===== src/rtl/gsim_x_writeback_if.sv =====
// Result-SRAM write bus: show-ahead request (wen/addr/data) with a ready handshake.
// The writeback block drives the request as master; the SRAM side answers with ready.
interface gsim_x_writeback_if #(
  parameter int unsigned AW = 9,
  parameter int unsigned DW = 32
);
  logic          sram_wen;
  logic [AW-1:0] sram_addr;
  logic [DW-1:0] sram_data;
  logic          sram_ready;

  modport master (
    output sram_wen,
    output sram_addr,
    output sram_data,
    input  sram_ready
  );

  modport slave (
    input  sram_wen,
    input  sram_addr,
    input  sram_data,
    output sram_ready
  );
endinterface


===== src/rtl/gsim_x_writeback.sv =====
// Buffers solver x results in a show-ahead FIFO and drains them to the result SRAM,
// checking address order and counting committed 16-entry vectors.
module gsim_x_writeback #(
  parameter int unsigned DEPTH = 8,
  parameter int unsigned AW    = 9,
  parameter int unsigned DW    = 32
) (
  input  logic                   i_clk,
  input  logic                   i_rst_n,
  input  logic                   i_module_en,
  input  logic [4:0]             i_matrix_num,
  input  logic                   i_x_wen,
  input  logic [AW-1:0]          i_x_addr,
  input  logic [DW-1:0]          i_x_data,
  gsim_x_writeback_if.master     sram,
  output logic                   o_full,
  output logic                   o_overflow,
  output logic                   o_seq_err,
  output logic                   o_vec_done,
  output logic [4:0]             o_vec_cnt,
  output logic                   o_all_done
);

  localparam int unsigned PW = $clog2(DEPTH);
  localparam logic [PW:0] L_FULL_CNT = (PW + 1)'(DEPTH);

  logic [AW+DW-1:0] r_mem [DEPTH];
  logic [PW-1:0]    r_wptr;
  logic [PW-1:0]    r_rptr;
  logic [PW:0]      r_count;
  logic [AW-1:0]    r_exp_addr;
  logic [3:0]       r_commit_cnt;
  logic [4:0]       r_vec_cnt;
  logic             r_vec_done;
  logic             r_overflow;
  logic             r_seq_err;
  logic             r_all_done;

  logic             w_not_empty;
  logic             w_full;
  logic             w_pop;
  logic             w_push;
  logic [AW+DW-1:0] w_head;

  assign w_not_empty = (r_count != '0);
  assign w_full      = (r_count == L_FULL_CNT);
  // A pop frees a slot at the same edge, so a push into a full FIFO is still accepted.
  assign w_pop       = i_module_en && w_not_empty && sram.sram_ready;
  assign w_push      = i_module_en && i_x_wen && (!w_full || w_pop);
  assign w_head      = r_mem[r_rptr];

  // Gate the head with not-empty so stale storage never appears on the bus.
  assign sram.sram_wen  = w_not_empty;
  assign sram.sram_addr = w_not_empty ? w_head[AW+DW-1:DW] : '0;
  assign sram.sram_data = w_not_empty ? w_head[DW-1:0] : '0;

  assign o_full     = w_full;
  assign o_overflow = r_overflow;
  assign o_seq_err  = r_seq_err;
  assign o_vec_done = r_vec_done;
  assign o_vec_cnt  = r_vec_cnt;
  assign o_all_done = r_all_done;

  always_ff @(posedge i_clk) begin
    if (w_push) begin
      r_mem[r_wptr] <= {i_x_addr, i_x_data};
    end
  end

  always_ff @(posedge i_clk or negedge i_rst_n) begin
    if (!i_rst_n) begin
      r_wptr       <= '0;
      r_rptr       <= '0;
      r_count      <= '0;
      r_exp_addr   <= '0;
      r_commit_cnt <= '0;
      r_vec_cnt    <= '0;
      r_vec_done   <= 1'b0;
      r_overflow   <= 1'b0;
      r_seq_err    <= 1'b0;
      r_all_done   <= 1'b0;
    end else if (!i_module_en) begin
      r_wptr       <= '0;
      r_rptr       <= '0;
      r_count      <= '0;
      r_exp_addr   <= '0;
      r_commit_cnt <= '0;
      r_vec_cnt    <= '0;
      r_vec_done   <= 1'b0;
      r_overflow   <= 1'b0;
      r_seq_err    <= 1'b0;
      r_all_done   <= 1'b0;
    end else begin
      if (w_push) begin
        r_wptr <= r_wptr + 1'b1;
      end
      if (w_pop) begin
        r_rptr <= r_rptr + 1'b1;
      end
      r_count <= r_count + (PW + 1)'(w_push) - (PW + 1)'(w_pop);

      if (i_x_wen && w_full && !w_pop) begin
        r_overflow <= 1'b1;
      end

      if (w_push) begin
        if (i_x_addr != r_exp_addr) begin
          r_seq_err <= 1'b1;
        end
        r_exp_addr <= i_x_addr + 1'b1;
      end

      r_vec_done <= w_pop && (r_commit_cnt == 4'hf);
      if (w_pop) begin
        r_commit_cnt <= r_commit_cnt + 1'b1;
        if ((r_commit_cnt == 4'hf) && (r_vec_cnt != 5'd31)) begin
          r_vec_cnt <= r_vec_cnt + 1'b1;
        end
      end

      if ((r_vec_cnt == i_matrix_num) && (i_matrix_num != 5'd0)) begin
        r_all_done <= 1'b1;
      end
    end
  end

endmodule


===== src/flat_wrapper.sv =====
// flat-port wrapper written by rule: the top's interface ports become plain ports
module gsim_x_writeback_flat 
#(
  parameter int unsigned DEPTH = 8,
  parameter int unsigned AW    = 9,
  parameter int unsigned DW    = 32
)
  (i_clk, i_rst_n, i_module_en, i_matrix_num, i_x_wen, i_x_addr, i_x_data, o_full, o_overflow, o_seq_err, o_vec_done, o_vec_cnt, o_all_done, sram_sram_wen, sram_sram_addr, sram_sram_data, sram_sram_ready);
  gsim_x_writeback_if #(.AW(AW), .DW(DW)) sram_i ();
  input  logic i_clk;
  input  logic i_rst_n;
  input  logic i_module_en;
  input  logic [4:0] i_matrix_num;
  input  logic i_x_wen;
  input  logic [AW-1:0] i_x_addr;
  input  logic [DW-1:0] i_x_data;
  output logic o_full;
  output logic o_overflow;
  output logic o_seq_err;
  output logic o_vec_done;
  output logic [4:0] o_vec_cnt;
  output logic o_all_done;
  output wire logic [$bits(sram_i.sram_wen)-1:0] sram_sram_wen;
  output wire logic [$bits(sram_i.sram_addr)-1:0] sram_sram_addr;
  output wire logic [$bits(sram_i.sram_data)-1:0] sram_sram_data;
  input wire logic [$bits(sram_i.sram_ready)-1:0] sram_sram_ready;
  assign sram_sram_wen = sram_i.sram_wen;
  assign sram_sram_addr = sram_i.sram_addr;
  assign sram_sram_data = sram_i.sram_data;
  assign sram_i.sram_ready = sram_sram_ready;
  gsim_x_writeback #(.DEPTH(DEPTH), .AW(AW), .DW(DW)) u_core (.i_clk(i_clk), .i_rst_n(i_rst_n), .i_module_en(i_module_en), .i_matrix_num(i_matrix_num), .i_x_wen(i_x_wen), .i_x_addr(i_x_addr), .i_x_data(i_x_data), .sram(sram_i), .o_full(o_full), .o_overflow(o_overflow), .o_seq_err(o_seq_err), .o_vec_done(o_vec_done), .o_vec_cnt(o_vec_cnt), .o_all_done(o_all_done));
endmodule

===== config.mk =====
export PLATFORM = ihp-sg13g2
export DESIGN_NAME = gsim_x_writeback_flat
export DESIGN_NICKNAME = d
export VERILOG_FILES = /design/src/rtl/gsim_x_writeback_if.sv /design/src/rtl/gsim_x_writeback.sv /design/src/flat_wrapper.sv
export SDC_FILE = /design/constraint.sdc
export NUM_CORES = 1
export LEC_CHECK = 0
export BUFFER_PORTS_ARGS = -buffer_cell sg13g2_buf_2
export CORE_ASPECT_RATIO = 1.25
export CORE_UTILIZATION = 55
export DETAILED_ROUTE_END_ITERATION = 16
export GPL_TIMING_DRIVEN = 1
export PLACE_DENSITY = 0.76
export SETUP_SLACK_MARGIN = 0.1
export SYNTH_ARGS = -nofsm -noshare
export SYNTH_HDL_FRONTEND = slang
export SYNTH_SLANG_ARGS = --single-unit

===== constraint.sdc =====
create_clock -name i_clk -period 1.6 [get_ports i_clk]
set_input_delay 0.24 -clock i_clk [delete_from_list [all_inputs] [get_ports i_clk]]
set_output_delay 0.24 -clock i_clk [all_outputs]
set_load 0.1 [all_outputs]

==> impl_summary.md, run 1 <==
Timing
The final hold violation count was 0. The upper clock frequency limit is 0.625 GHz. The number of max-slew violations in the final report came to 0.

In this run the tightest slew margin relative to its limit is 87.0%. The slew of the pin with the lowest slew margin is 326 ps. The number of max-fanout violations in the final report was 0. Setup repair after global routing could not meet its margin everywhere. The final worst setup slack is 1.09 ps. Clock skew on the completed layout was measured at 7.40 ps. Across all hold checks on the routed design, the worst slack comes to 149 ps.

Setup violations remaining at the end of the flow were counted as 0. The minimum clock period after layout is 1600 ps. The fraction of the cycle the final worst path needs is 99.9%.

Outcome
The flow ran to the end, and the final reports show no timing, DRC or antenna violations.

Place
The final weighted congestion of routability-driven global placement is 0.513. The total placed instance area is 36400 um2. The total half-perimeter wirelength after legalization and detailed placement is 38900 um. The count of port buffers added during placement is 102.

Timing analysis after detailed placement gives a worst setup slack of 26.3 ps.

Setup path
The critical path goes through buf_8 > buf_8 > mux4_1 > nand2b_1 > a21oi_2 > buf_16. The sort of element at the end of the critical path is an output port. The startpoint class of the critical path is a flop.

For the worst setup path, the data required time is 1360 ps. The critical register-to-register path endpoint is u_core.r_mem[0][1]. The largest individual stage delay along the critical path comes from the cell dfrbpq_2. The most critical setup path has its startpoint at u_core.r_rptr[0]. The critical path data arrival time is 1360 ps. In this run the worst setup path terminates at sram_sram_addr[8]. The worst reg-to-reg setup slack is 180 ps. Along the worst path, the maximum fanout reaches 4. The startpoint of the most critical register-to-register path is u_core.r_count[0].

The worst-case reg-to-reg path depth is 10. The most numerous cell type found on the critical path is buf_8. The startpoint-to-endpoint class of the critical path is reg -> out.

The delay of the slowest cell on the worst path is 260 ps.

Logic synthesis
For this run, the number of Yosys warnings is 1. The count of unique library cells instantiated by Yosys is 34. Averaged over all synthesized cells, the footprint is 25.7 um2. After synthesis, the most frequently instantiated cells are dfrbpq_1 (360), mux2_1 (333), mux4_1 (82), buf_1 (76), nand2_1 (57).

In this run, synthesis produced a sequential element count of 360. Summing every instance area after synthesis gives 31200 um2. The leading register cell type out of synthesis is dfrbpq_1. The cell with the most instances after synthesis is dfrbpq_1. Synthesis produced 1217 cells. After synthesis, the cell types taking the most area are dfrbpq_1 (56%), mux2_1 (19%), mux4_1 (10%), buf_8 (1.9%), buf_1 (1.8%). Summing the sequential cell areas from Yosys gives 56.4% of the chip area. The share of synthesized area in the top cell type comes to 56.4%. The post-synthesis cell type with the largest combined area is dfrbpq_1.

Floorplan
Once the floorplan was initialized, standard cells occupied 55.5% of the core. The count of standard-cell rows is 70. The floorplan step set the die height to 301 um. From left edge to right edge, the die measures 248 um. The core region is 56300 um2. The inserted tap cell count is 0. The area of the die is 74800 um2.

For this design the top-level I/O count stands at 103.

Route
The vias after detailed routing is 10.3k. The routed design uses 22100 um of Metal3 wire. The number of nets with antenna violations after detailed routing is 0. The total DRC errors in the routed layout is 0. The routed length per instance is 30.6 um. The sum of Metal4 wire segment lengths after detailed routing is 440 um. The routed length on Metal2 is 30800 um.

The number of optimization iterations in the first detailed-route pass is 4. Dividing the detail-routed via count by the number of cells gives 5.91. The final wirelength is 53300 um. In this run, the number of DRC markers left after iteration 0 of detailed routing was 473.

Power and ir drop
Per report_power, the combinational group accounts for 12.8% of the total. The internal power of the cells totals 20.2 mW. The largest voltage drop on the vdd net is 6740 uV.

Net switching is 17.5% of the power. The analysis attributes to cell leakage a power of 1380 nW. Per report_power, the clock group accounts for 29.8% of the total. The power dissipated by switching net loads is 4.27 mW. The register share of total power is 57.4%. Power spread over the standard cell area amounts to 611 nW/um2.

Global routing
The first global-routing pass estimated 82800 um of wire. The aggregate global routing overflow is 0. The overall global routing resource usage is 9.46%. The pin count of the biggest net entering global routing is 9. The number of global-route vias before repair is 11.5k.

The initial antenna violation count is 0.

Hold path
The tightest min-delay check is of the in -> reg type. The startpoint identified for the worst hold timing path is i_module_en.

Clocking
The CTS buffer count is 54. The cts-stage hold buffer count is 0. Clock tree synthesis selected as its root buffer the cell buf_8. The sink count of the clock tree is 360.

Clock-pin slew was measured on the worst setup and hold paths at 30 ps. The deepest level of the CTS H-tree is 3. The longest clock path from root to sink contains 3 buffers. The later-pin clock latency in the skew report is 330 ps. TritonCTS built the clock tree.

Final layout
The layout cell share with drive strength beyond 1 is 20.2%. The count of nets after finishing is 1790. At the end of the flow the core is filled with cells to 71.2%. The post-route cell area is 40100 um2. The total inserted antenna cells is 0. Relative to the synthesized area, the layout overhead comes to 28.3%.

Flow run
The tool flagged a number of max-cap violations equal to 0.
-- power by group through the flow --
stage	clock, mW	combinational, mW	sequential, mW
2_1_floorplan	0	2.02	14.0
3_3_place_gp	0	2.84	14.1
3_5_place_dp	0	2.88	14.1
4_1_cts	7.34	3.10	14.1
5_1_grt	7.67	3.33	14.1
6_report	7.29	3.14	14.0
-- cell usage in the layout, fill, tap and decap left out, types with 3 or more instances in the layout --
cell type	n
xor2_1	12
buf_2	98
nand2_1	33
nand4_1	8
buf_8	38
nand3_1	19
nand3b_1	3
mux4_1	82
a21oi_2	41
nor4_1	5
nand2b_1	48
tiehi	328
dfrbpq_2	4
and4_1	4
nor3_1	8
buf_1	60
nor2_1	17
inv_1	9
xnor2_1	16
a21oi_1	13
and2_1	10
nand2_2	24
buf_4	24
nor3_2	3
dfrbpq_1	356
nor4_2	5
mux2_1	333
buf_16	112
o21ai_1	13
-- area by class of cell --
type	instances	area [um2]
Tie cell	328	2380
Fill cell	2221	16200
Timing Repair Buffer	275	5260
Clock buffer	57	2390
Sequential cell	360	17600
Multi-Input combinational cell	710	12400
Inverter	10	59.9
-- through the flow --
step           setup TNS [ps]  power, mW  instances
3_5_place_dp                0       17.0       1667
2_1_floorplan               0       16.0       1544
4_1_cts                  -368       24.5       1737
5_1_grt                 -2450       25.1       1740
3_3_place_gp                0       16.9       1667
6_report                    0       24.5       1740
-- cell families (layout without fill, tap and decap cells) --
logic type	after synthesis	after routing	share of synthesized area, %
mux	415	415	29.3
flops	360	360	56.4
simple gates	196	196	5.62
buf+inv	146	342	5.15
compound gates	71	71	2.11
xor+xnor	28	28	1.30
other cells	1	328	0.0232
-- critical path: cells and delay by family (launching register included) --
kind,cells,cell delay (ps)
muxes,1,200
buffers and inverters,3,340
AOI/OAI and AO/OA,1,160
and+or+nand+nor,1,80
DFF,1,260
-- how the worst min path moves through the flow --
stage,to,slack [ps],depth (start not counted)
after floorplan,u_core.r_exp_addr[1],290,2
after global placement,u_core.o_all_done,290,2
after detailed placement,u_core.o_all_done,300,2
after CTS,u_core.r_exp_addr[1],120,3
after global routing,u_core.r_count[1],120,1
final,u_core.r_exp_addr[3],150,3
-- registers in the layout, indices dropped and copies added (netlist names), 3 cells and up --
| register | flops |
|---|---|
| u_core.r_count | 4 |
| u_core.r_rptr | 3 |
| u_core.r_wptr | 3 |
| u_core.r_commit_cnt | 4 |
| u_core.o_vec_cnt | 5 |
| u_core.r_mem | 328 |
| u_core.r_exp_addr | 9 |
-- per-layer routing --
layer   up-vias  track usage, %  share of wire, %
Metal2     4726            24.8                58
Metal4        0          0.0117              0.83
Metal3      101            14.1                41
Metal5        -               0                 0
Metal1     5461               -                 -
-- timing repair --
item                       4_1_cts  5_1_grt
setup buffers                   13        3
pin swaps                       48       14
setup endpoints to repair       92      153
gates resized for setup         99       27
cloned                           0        0
(Power assumes the default switching activity.)
==> run 2, diff against run 1 <==
--- a/config.mk
+++ b/config.mk
@@ -5,8 +5,10 @@
 export SDC_FILE = /design/constraint.sdc
 export NUM_CORES = 1
 export LEC_CHECK = 0
+export ABC_AREA = 1
 export BUFFER_PORTS_ARGS = -buffer_cell sg13g2_buf_2
 export CORE_ASPECT_RATIO = 1.25
+export CORE_MARGIN = 25
 export CORE_UTILIZATION = 55
 export DETAILED_ROUTE_END_ITERATION = 16
 export GPL_TIMING_DRIVEN = 1
==> impl_summary.md, run 2 <==
Outcome
The run finished, with violations left. The final reports fail on setup timing.

Final layout
The flip-flop count of the largest register, all copies and words added is 328 (unchanged). The top cell types in the final layout, fill and taps aside, are dfrbpq_1 (355), nand2_1 (351), tiehi (328), o21ai_1 (308), nand3_1 (181). The most common library cell in the layout ignoring fill and taps is dfrbpq_1. The area occupied by multi-input gates is 11400 um2 (-7.8%). The count of nets after finishing is 2538 (+42%). The total inserted antenna cells is 0 (unchanged). The layout cell share with drive strength beyond 1 came to 14.6% (-5.5 points). The sequential cell area in the final layout came to 17600 um2 (about the same). u_core.r_mem holds more flip-flops than any other register. The layout filler cell count is 2344 (+5.5%). The area growth from synthesis to final layout is 30.4%.

Floorplan
The die width is 261 um (+5.3%). The effective utilization at floorplan is 55.9% (+0.40 points). The area of the core region came to 55000 um2 (-2.3%). The area of the die is 82200 um2 (+9.8%). The inserted tap cell count is 0 (unchanged). The count of standard-cell rows is 69 (-1.4%). The die height is 314 um (+4.3%).

The number of ports placed on the die boundary is 103 (unchanged).

Setup path
The startpoint class of the critical path is a flop. The worst-case reg-to-reg path depth came to 13 (+3). The slowest stage of the critical path is the dfrbpq_2 cell. The worst endpoint required time was 1360 ps (about the same).

The critical path data arrival time is 1400 ps (+40 ps). The worst reg-to-reg setup slack is 200 ps (+20 ps). The cell that appears most often on the critical path is buf_8.

STA classifies the critical path endpoint as an output port. The worst setup path is of the reg -> out kind. The maximum fanout count along the critical path is 8 (+4). The signal on the critical path passes through nand2_2 > inv_2 > buf_8 > buf_4 > buf_8 > a21oi_1 > nand3_1 > and3_2 > buf_16. The delay of the slowest cell on the worst path is 240 ps (-20 ps).

Route
The number of nets with antenna violations after detailed routing is 0 (unchanged). The detailed router's first-iteration violation count came to 1024 (+120%). The number of optimization iterations in the first detailed-route pass is 5 (+1). The routed length per instance is 25.7 um (-16%). The final wirelength is 63900 um (+20%). The via-per-instance ratio was 5.93 (+0.33%). The total DRC errors in the routed layout is 0 (unchanged). The vias after detailed routing is 14.8k (+43%).

Global routing
The first-pass GRT wire length is 99200 um (+20%). The initial antenna violation count is 0 (unchanged). The overall global routing resource usage is 10.0% (+0.58 points).

The number of global-route vias before repair is 14.5k (+27%). The pin count of the biggest net entering global routing came to 9 (unchanged). The aggregate global routing overflow is 0 (unchanged).

Flow run
The max-capacitance violation count is 0 (unchanged).

Logic synthesis
The synthesized design spends more area on one cell type than any other, namely dfrbpq_1. The synthesized area came to 30700 um2 (-1.6%). By area the synthesized netlist is led by dfrbpq_1 (57%), o21ai_1 (9.1%), nand2_1 (8.4%), nand3_1 (5.3%), nand2b_1 (4.9%).

The count of mapped cells out of synthesis was 1870 (+54%). The fraction of synthesized cell area taken by the top area cell type was 57.4% (+0.93 points). The commonest cells after synthesis are dfrbpq_1 (360), nand2_1 (355), o21ai_1 (308), nand3_1 (181), nand2b_1 (166). The count of unique library cells instantiated by Yosys is 26 (-24%). The post-synthesis register bit count is 360 (unchanged). The average cell area after synthesis was 16.4 um2 (-36%). Among all flip-flop cells after synthesis, the most frequent one is dfrbpq_1. The Yosys warning count is 1 (unchanged). The part of the Yosys area used for sequential elements is 57.4% (+0.93 points). The cell with the most instances after synthesis is dfrbpq_1.

Timing
The sum of negative setup slack is -317 ps (-317 ps). The upper clock frequency limit is 0.611 GHz (-2.3%). The fraction of the cycle the final worst path needs came to 102% (+2.3 points).

The clock tree skew after final layout is 12.3 ps (+4.91 ps). The final count of negative-setup-slack endpoints is 22 (+22). The slew of the pin with the lowest slew margin was 273 ps (-52.9 ps). Setup repair after global routing could not meet its margin everywhere.

The number of max-slew violations in the final report came to 0 (unchanged). The worst slew margin relative to its limit is 89.1% (+2.1 points). The minimum clock period after layout is 1640 ps (+37.1 ps). The final hold violation count is 0 (unchanged). The number of max-fanout violations in the final report came to 0 (unchanged). The final worst setup slack is -36.0 ps (-37.1 ps).

Clocking
The sink count of the clock tree is 360 (unchanged). The maximum root-to-sink buffer count is 3 (unchanged). The deepest level of the CTS H-tree came to 3 (unchanged).

The clock slew seen by the registers of the worst setup and hold paths is 30 ps (about the same). The CTS buffer count is 54 (unchanged). The later-pin clock latency in the skew report is 330 ps (about the same). The TritonCTS clock tree is built. The cts-stage hold buffer count came to 0 (unchanged). The root buffer selected by CTS is buf_8.

Power and ir drop
The internal power component was 25.2 mW (+25%). The clock share of power is 21.3% (-8.5 points). The total power consumption of the routed design came to 34.4 mW (+41%).

The leakage dissipation is 1270 nW (-8.1%). The register share of total power was 46.3% (-11 points). The largest voltage drop on the vdd net came to 22400 uV (+230%).

The power dissipated by switching net loads is 9.25 mW (+120%). The power share of the combinational group is 32.4% (+20 points). The power per standard cell area is 859 nW/um2 (+41%). The share of total power consumed by net switching is 26.9% (+9.4 points).

Place
The total half-perimeter wirelength after legalization and detailed placement is 47400 um (+22%). The minimum setup slack after placement is 26.8 ps (+0.570 ps). The final weighted congestion of routability-driven global placement is 0.501 (-2.3%). The count of port buffers added during placement came to 102 (unchanged).

Hold path
The number of cells traversed by the worst hold path is 2 (-1). The classification of the worst-slack hold path is in -> reg.
==> run 2: cell types whose count changed after synthesis, sizes merged, moves of 55 or more <==
cell and change:
mux2 -333, nand3 +162, o21ai +295, nand2b +118, mux4 -82, inv +61, nand2 +304, a22oi +55
==> run 2: cells by family after synthesis <==
group | synth area share, %
AND/OR/NAND/NOR | 22.9
AO/OA/AOI/OAI | 13.6
flip-flops | 57.4
buffers and inverters | 5.70
XOR/XNOR | 0.425
other | 0.0236
==> run 2: final timing paths <==
check                                    start              endpoint
min                                i_x_addr[0]  u_core.r_exp_addr[0]
min in group asynchronous              i_rst_n     u_core.r_count[3]
min reg2reg                u_core.r_mem[0][40]   u_core.r_mem[0][40]
max                           u_core.r_rptr[0]     sram_sram_data[9]
max reg2reg                  u_core.r_count[2]   u_core.r_mem[7][12]
max in group asynchronous              i_rst_n     u_core.r_count[1]
==> run 2: through the flow <==
stage,std cells,cell area (um2),hold slack (ps),util [%]
2_1_floorplan,2197,33100,264,-
3_3_place_gp,2410,36400,274,66.2
3_5_place_dp,2410,36400,278,66.2
4_1_cts,2475,39700,80.9,72.2
5_1_grt,2488,40100,93.5,72.9
6_report,2488,40100,112,72.9
==> run 2: per-layer routing <==
| layer | GRT usage, % | wire length [um] |
|---|---|---|
| Metal2 | 26.8 | 35300 |
| Metal3 | 14.2 | 25100 |
| Metal5 | 0 | 2 |
| Metal4 | 0.600 | 3440 |
==> run 2: critical path, delay by kind of cell, from the launching register on <==
kind,cells,cell delay (ps)
buffers and inverters,5,450
AND/OR/NAND/NOR,3,310
flip-flops,1,240
AO/OA/AOI/OAI,1,70
==> run 2: final cells by class <==
type / instances / area share, %
timing repair buffer: 375 / 14.7
tie: 328 / 5.94
sequential: 360 / 44.0
clock buffer: 57 / 5.96
inverter: 71 / 0.996
multi-input combinational: 1297 / 28.4
==> run 2: power groups by stage <==
stage,sequential [mW],combinational (mW),clock [mW]
6_report,15.9,11.2,7.31
4_1_cts,15.9,11.0,7.35
3_3_place_gp,15.9,10.3,0
3_5_place_dp,16.0,10.4,0
5_1_grt,16.1,11.8,7.66
2_1_floorplan,15.7,5.97,0
==> run 2: repair_timing <==
item | 4_1_cts | 5_1_grt
resized for setup | 187 | 32
gates cloned | 0 | 0
endpoints found under the setup margin | 56 | 274
setup buffers | 8 | 13
pin swaps | 33 | 40
==> run 3, diff against run 2 <==
--- a/config.mk
+++ b/config.mk
@@ -6,13 +6,15 @@
 export NUM_CORES = 1
 export LEC_CHECK = 0
 export ABC_AREA = 1
-export BUFFER_PORTS_ARGS = -buffer_cell sg13g2_buf_2
+export CELL_PAD_IN_SITES_DETAIL_PLACEMENT = 0
+export CELL_PAD_IN_SITES_GLOBAL_PLACEMENT = 1
 export CORE_ASPECT_RATIO = 1.25
 export CORE_MARGIN = 25
-export CORE_UTILIZATION = 55
+export CORE_UTILIZATION = 50
 export DETAILED_ROUTE_END_ITERATION = 16
+export DONT_BUFFER_PORTS = 1
 export GPL_TIMING_DRIVEN = 1
-export PLACE_DENSITY = 0.76
+export PLACE_DENSITY = 0.92
 export SETUP_SLACK_MARGIN = 0.1
 export SYNTH_ARGS = -nofsm -noshare
 export SYNTH_HDL_FRONTEND = slang
==> impl_summary.md, run 3 (synthesis gave the netlist of run 2 again) <==
Outcome
The run finished, with violations left. The checks that failed: fanout limit, setup timing.

Global routing
The first-pass GRT wire length is 98700 um (-0.47%). The initial antenna violation count is 0 (unchanged). The number of global-route vias before repair is 14.3k (-1.8%). The aggregate global routing overflow is 0 (unchanged).

The pin count of the biggest net entering global routing is 33 (+24). The overall global routing resource usage is 9.31% (-0.72 points).

Final layout
The flip-flop count of the largest register, all copies and words added is 328 (unchanged). The layout cell share with drive strength beyond 1 was 12.5% (-2.1 points). The utilization after layout is 65.4% (-7.6 points). The layout filler cell count is 2866 (+22%).

The library cell used most frequently in the layout, excluding fill and tap cells, is dfrbpq_1. The library cells used most frequently in the layout, excluding fill and tap cells, are dfrbpq_1 (354), nand2_1 (351), tiehi (328), o21ai_1 (308), nand3_1 (181). The register containing the most flip-flops in the final layout is u_core.r_mem.

The total inserted antenna cells came to 0 (unchanged). The area growth from synthesis to layout is 28.1%. The count of nets after finishing is 2505 (-1.3%).

Clocking
The root buffer selected by CTS is buf_8. The later-pin clock latency in the skew report is 330 ps (about the same). The sink count of the clock tree is 360 (unchanged). The CTS buffer count is 54 (unchanged). The TritonCTS clock tree is built. The clock slew seen by the registers of the worst setup and hold paths is 30 ps (about the same). The deepest level of the CTS H-tree is 3 (unchanged).

The maximum root-to-sink buffer count is 3 (unchanged).

Power and ir drop
The register share of total power is 47.9% (+1.6 points). The power share of the combinational group is 30.1% (-2.3 points). The internal power component is 24.1 mW (-4.0%). The clock share of power is 22.0% (+0.7 points). The largest voltage drop on the vdd net is 13100 uV (-41%). The share of total power consumed by net switching is 27.5% (+0.59 points). The total power consumption of the routed design is 33.3 mW (-3.3%).

The power per standard cell area was 846 nW/um2 (-1.5%). The power dissipated by switching net loads came to 9.14 mW (-1.1%). The leakage dissipation is 1610 nW (+26%).

Setup path
The worst reg-to-reg setup slack is -260 ps (-460 ps). The maximum fanout count along the critical path is 3 (-5). The sort of element at the end of the critical path is a flop. The worst setup path is launched from a flop.

The worst endpoint required time is 1810 ps (+450 ps). The startpoint identified for the worst register-to-register timing path is u_core.r_rptr[1]. The critical path launch point is u_core.r_rptr[1]. The startpoint-to-endpoint class of the critical path is reg -> reg. The critical path data arrival time is 2070 ps (+670 ps). The worst-case reg-to-reg path depth is 21 (+8).

Floorplan
The effective utilization at floorplan came to 51.0% (-4.9 points). The count of standard-cell rows came to 72 (+4.3%). The area of the die is 88900 um2 (+8.2%). The die width was 272 um (+3.9%). The die height was 327 um (+4.1%). The area of the core region was 60200 um2 (+9.6%). The inserted tap cell count is 0 (unchanged). The number of ports placed on the die boundary came to 103 (unchanged).

Timing
The clock tree skew after final layout came to 11.2 ps (-1.11 ps). The final hold violation count is 0 (unchanged). Setup repair after global routing could not meet its margin everywhere. The slew of the pin with the lowest slew margin is 463 ps (+190 ps). The worst slew margin relative to its limit is 81.5% (-7.6 points). The minimum clock period after layout came to 1860 ps (+229 ps). The number of max-slew violations in the final report is 0 (unchanged).

The fraction of the cycle the final worst path needs is 117% (+14 points). The final worst setup slack is -265 ps (-229 ps). The upper clock frequency limit is 0.536 GHz (-12%). The final count of negative-setup-slack endpoints is 41 (+86%). The number of max-fanout violations in the final report is 2 (+2).

Place
The total half-perimeter wirelength after legalization and detailed placement came to 47400 um (about the same). The final weighted congestion of routability-driven global placement is 0.505 (+0.80%). The count of port buffers added during placement came to 0 (-100%).

Route
The routed length per instance is 26.5 um (+3.1%). The via-per-instance ratio is 5.91 (-0.35%). The total DRC errors in the routed layout is 0 (unchanged). The final wirelength came to 65100 um (+1.8%). The number of nets with antenna violations after detailed routing came to 0 (unchanged). The detailed router's first-iteration violation count is 780 (-24%). The vias after detailed routing was 14.5k (-1.7%).

The number of optimization iterations in the first detailed-route pass was 5 (unchanged).

Hold path
The number of cells traversed by the worst hold path is 2 (unchanged). The classification of the worst-slack hold path is in -> reg. The worst hold path begins at i_module_en.

Flow run
The max-capacitance violation count came to 0 (unchanged).
==> run 3: path summary, 6_finish.rpt <==
kind	to
min in group asynchronous	u_core.o_vec_cnt[4]
hold reg to reg	u_core.r_commit_cnt[1]
setup reg to reg	u_core.r_rptr[2]
hold / removal	u_core.r_commit_cnt[0]
setup / recovery	u_core.r_rptr[2]
max in group asynchronous	u_core.r_commit_cnt[0]
==> run 3: what timing repair did <==
item / CTS / global route
pin swaps: 36 / 49
endpoints found under the setup margin: 76 / 288
hold buffers: 3 / 3
setup buffers: 30 / 20
resized for setup: 188 / 68
endpoints found under the hold margin: 7 / 6
gates cloned: 0 / 0
==> run 3: worst max-delay path, cell delays in order (launching register included) <==
cell,delay [ps]
dfrbpq_2,200
inv_4,30
buf_1,60
buf_1,70
buf_2,80
buf_2,70
buf_1,60
buf_1,70
buf_1,70
buf_1,70
buf_1,90
buf_1,100
buf_1,80
buf_1,70
buf_1,70
buf_1,70
buf_1,60
buf_1,60
buf_2,70
nor3_2,130
buf_1,110
a21oi_1,60
==> run 3: area by class of cell <==
class                           count  area (um2)  area share (%)
Tie cell                          328        2380            6.05
Multi-Input combinational cell   1297       11400            29.0
Sequential cell                   360       17600            44.8
Inverter                           71         408            1.04
Clock buffer                       57        2390            6.07
Timing Repair Buffer              342        5110            13.0
==> run 3: metrics by stage <==
step                      TNS [ps]  setup slack [ps]  cells  area [um2]  hold WS [ps]
after global placement           0              46.8   2339       34800           274
final                        -2280              -265   2455       39400          49.5
after detailed placement         0              19.7   2342       34800           278
after CTS                    -1140             -67.9   2432       38600          6.75
after global routing         -6540              -331   2455       39400          3.56
after floorplan                  0              53.4   2197       33100           264
==> run 3: power groups by stage <==
stage                     combinational (mW)  clock, mW  sequential [mW]
after floorplan                         5.97          0             15.7
after global placement                  8.74          0             15.9
after detailed placement                8.89          0             16.0
after CTS                               9.67       7.39             15.9
after global routing                    10.7       7.69             16.1
final                                   10.0       7.34             15.9
==> run 3: layer usage <==
metal | GRT usage (%) | vias up | wire (um)
Metal5 | 0 | - | 0
Metal4 | 0.149 | 0 | 2800
Metal3 | 13.9 | 422 | 26500
Metal2 | 24.2 | 6669 | 35800
Metal1 | - | 7421 | -
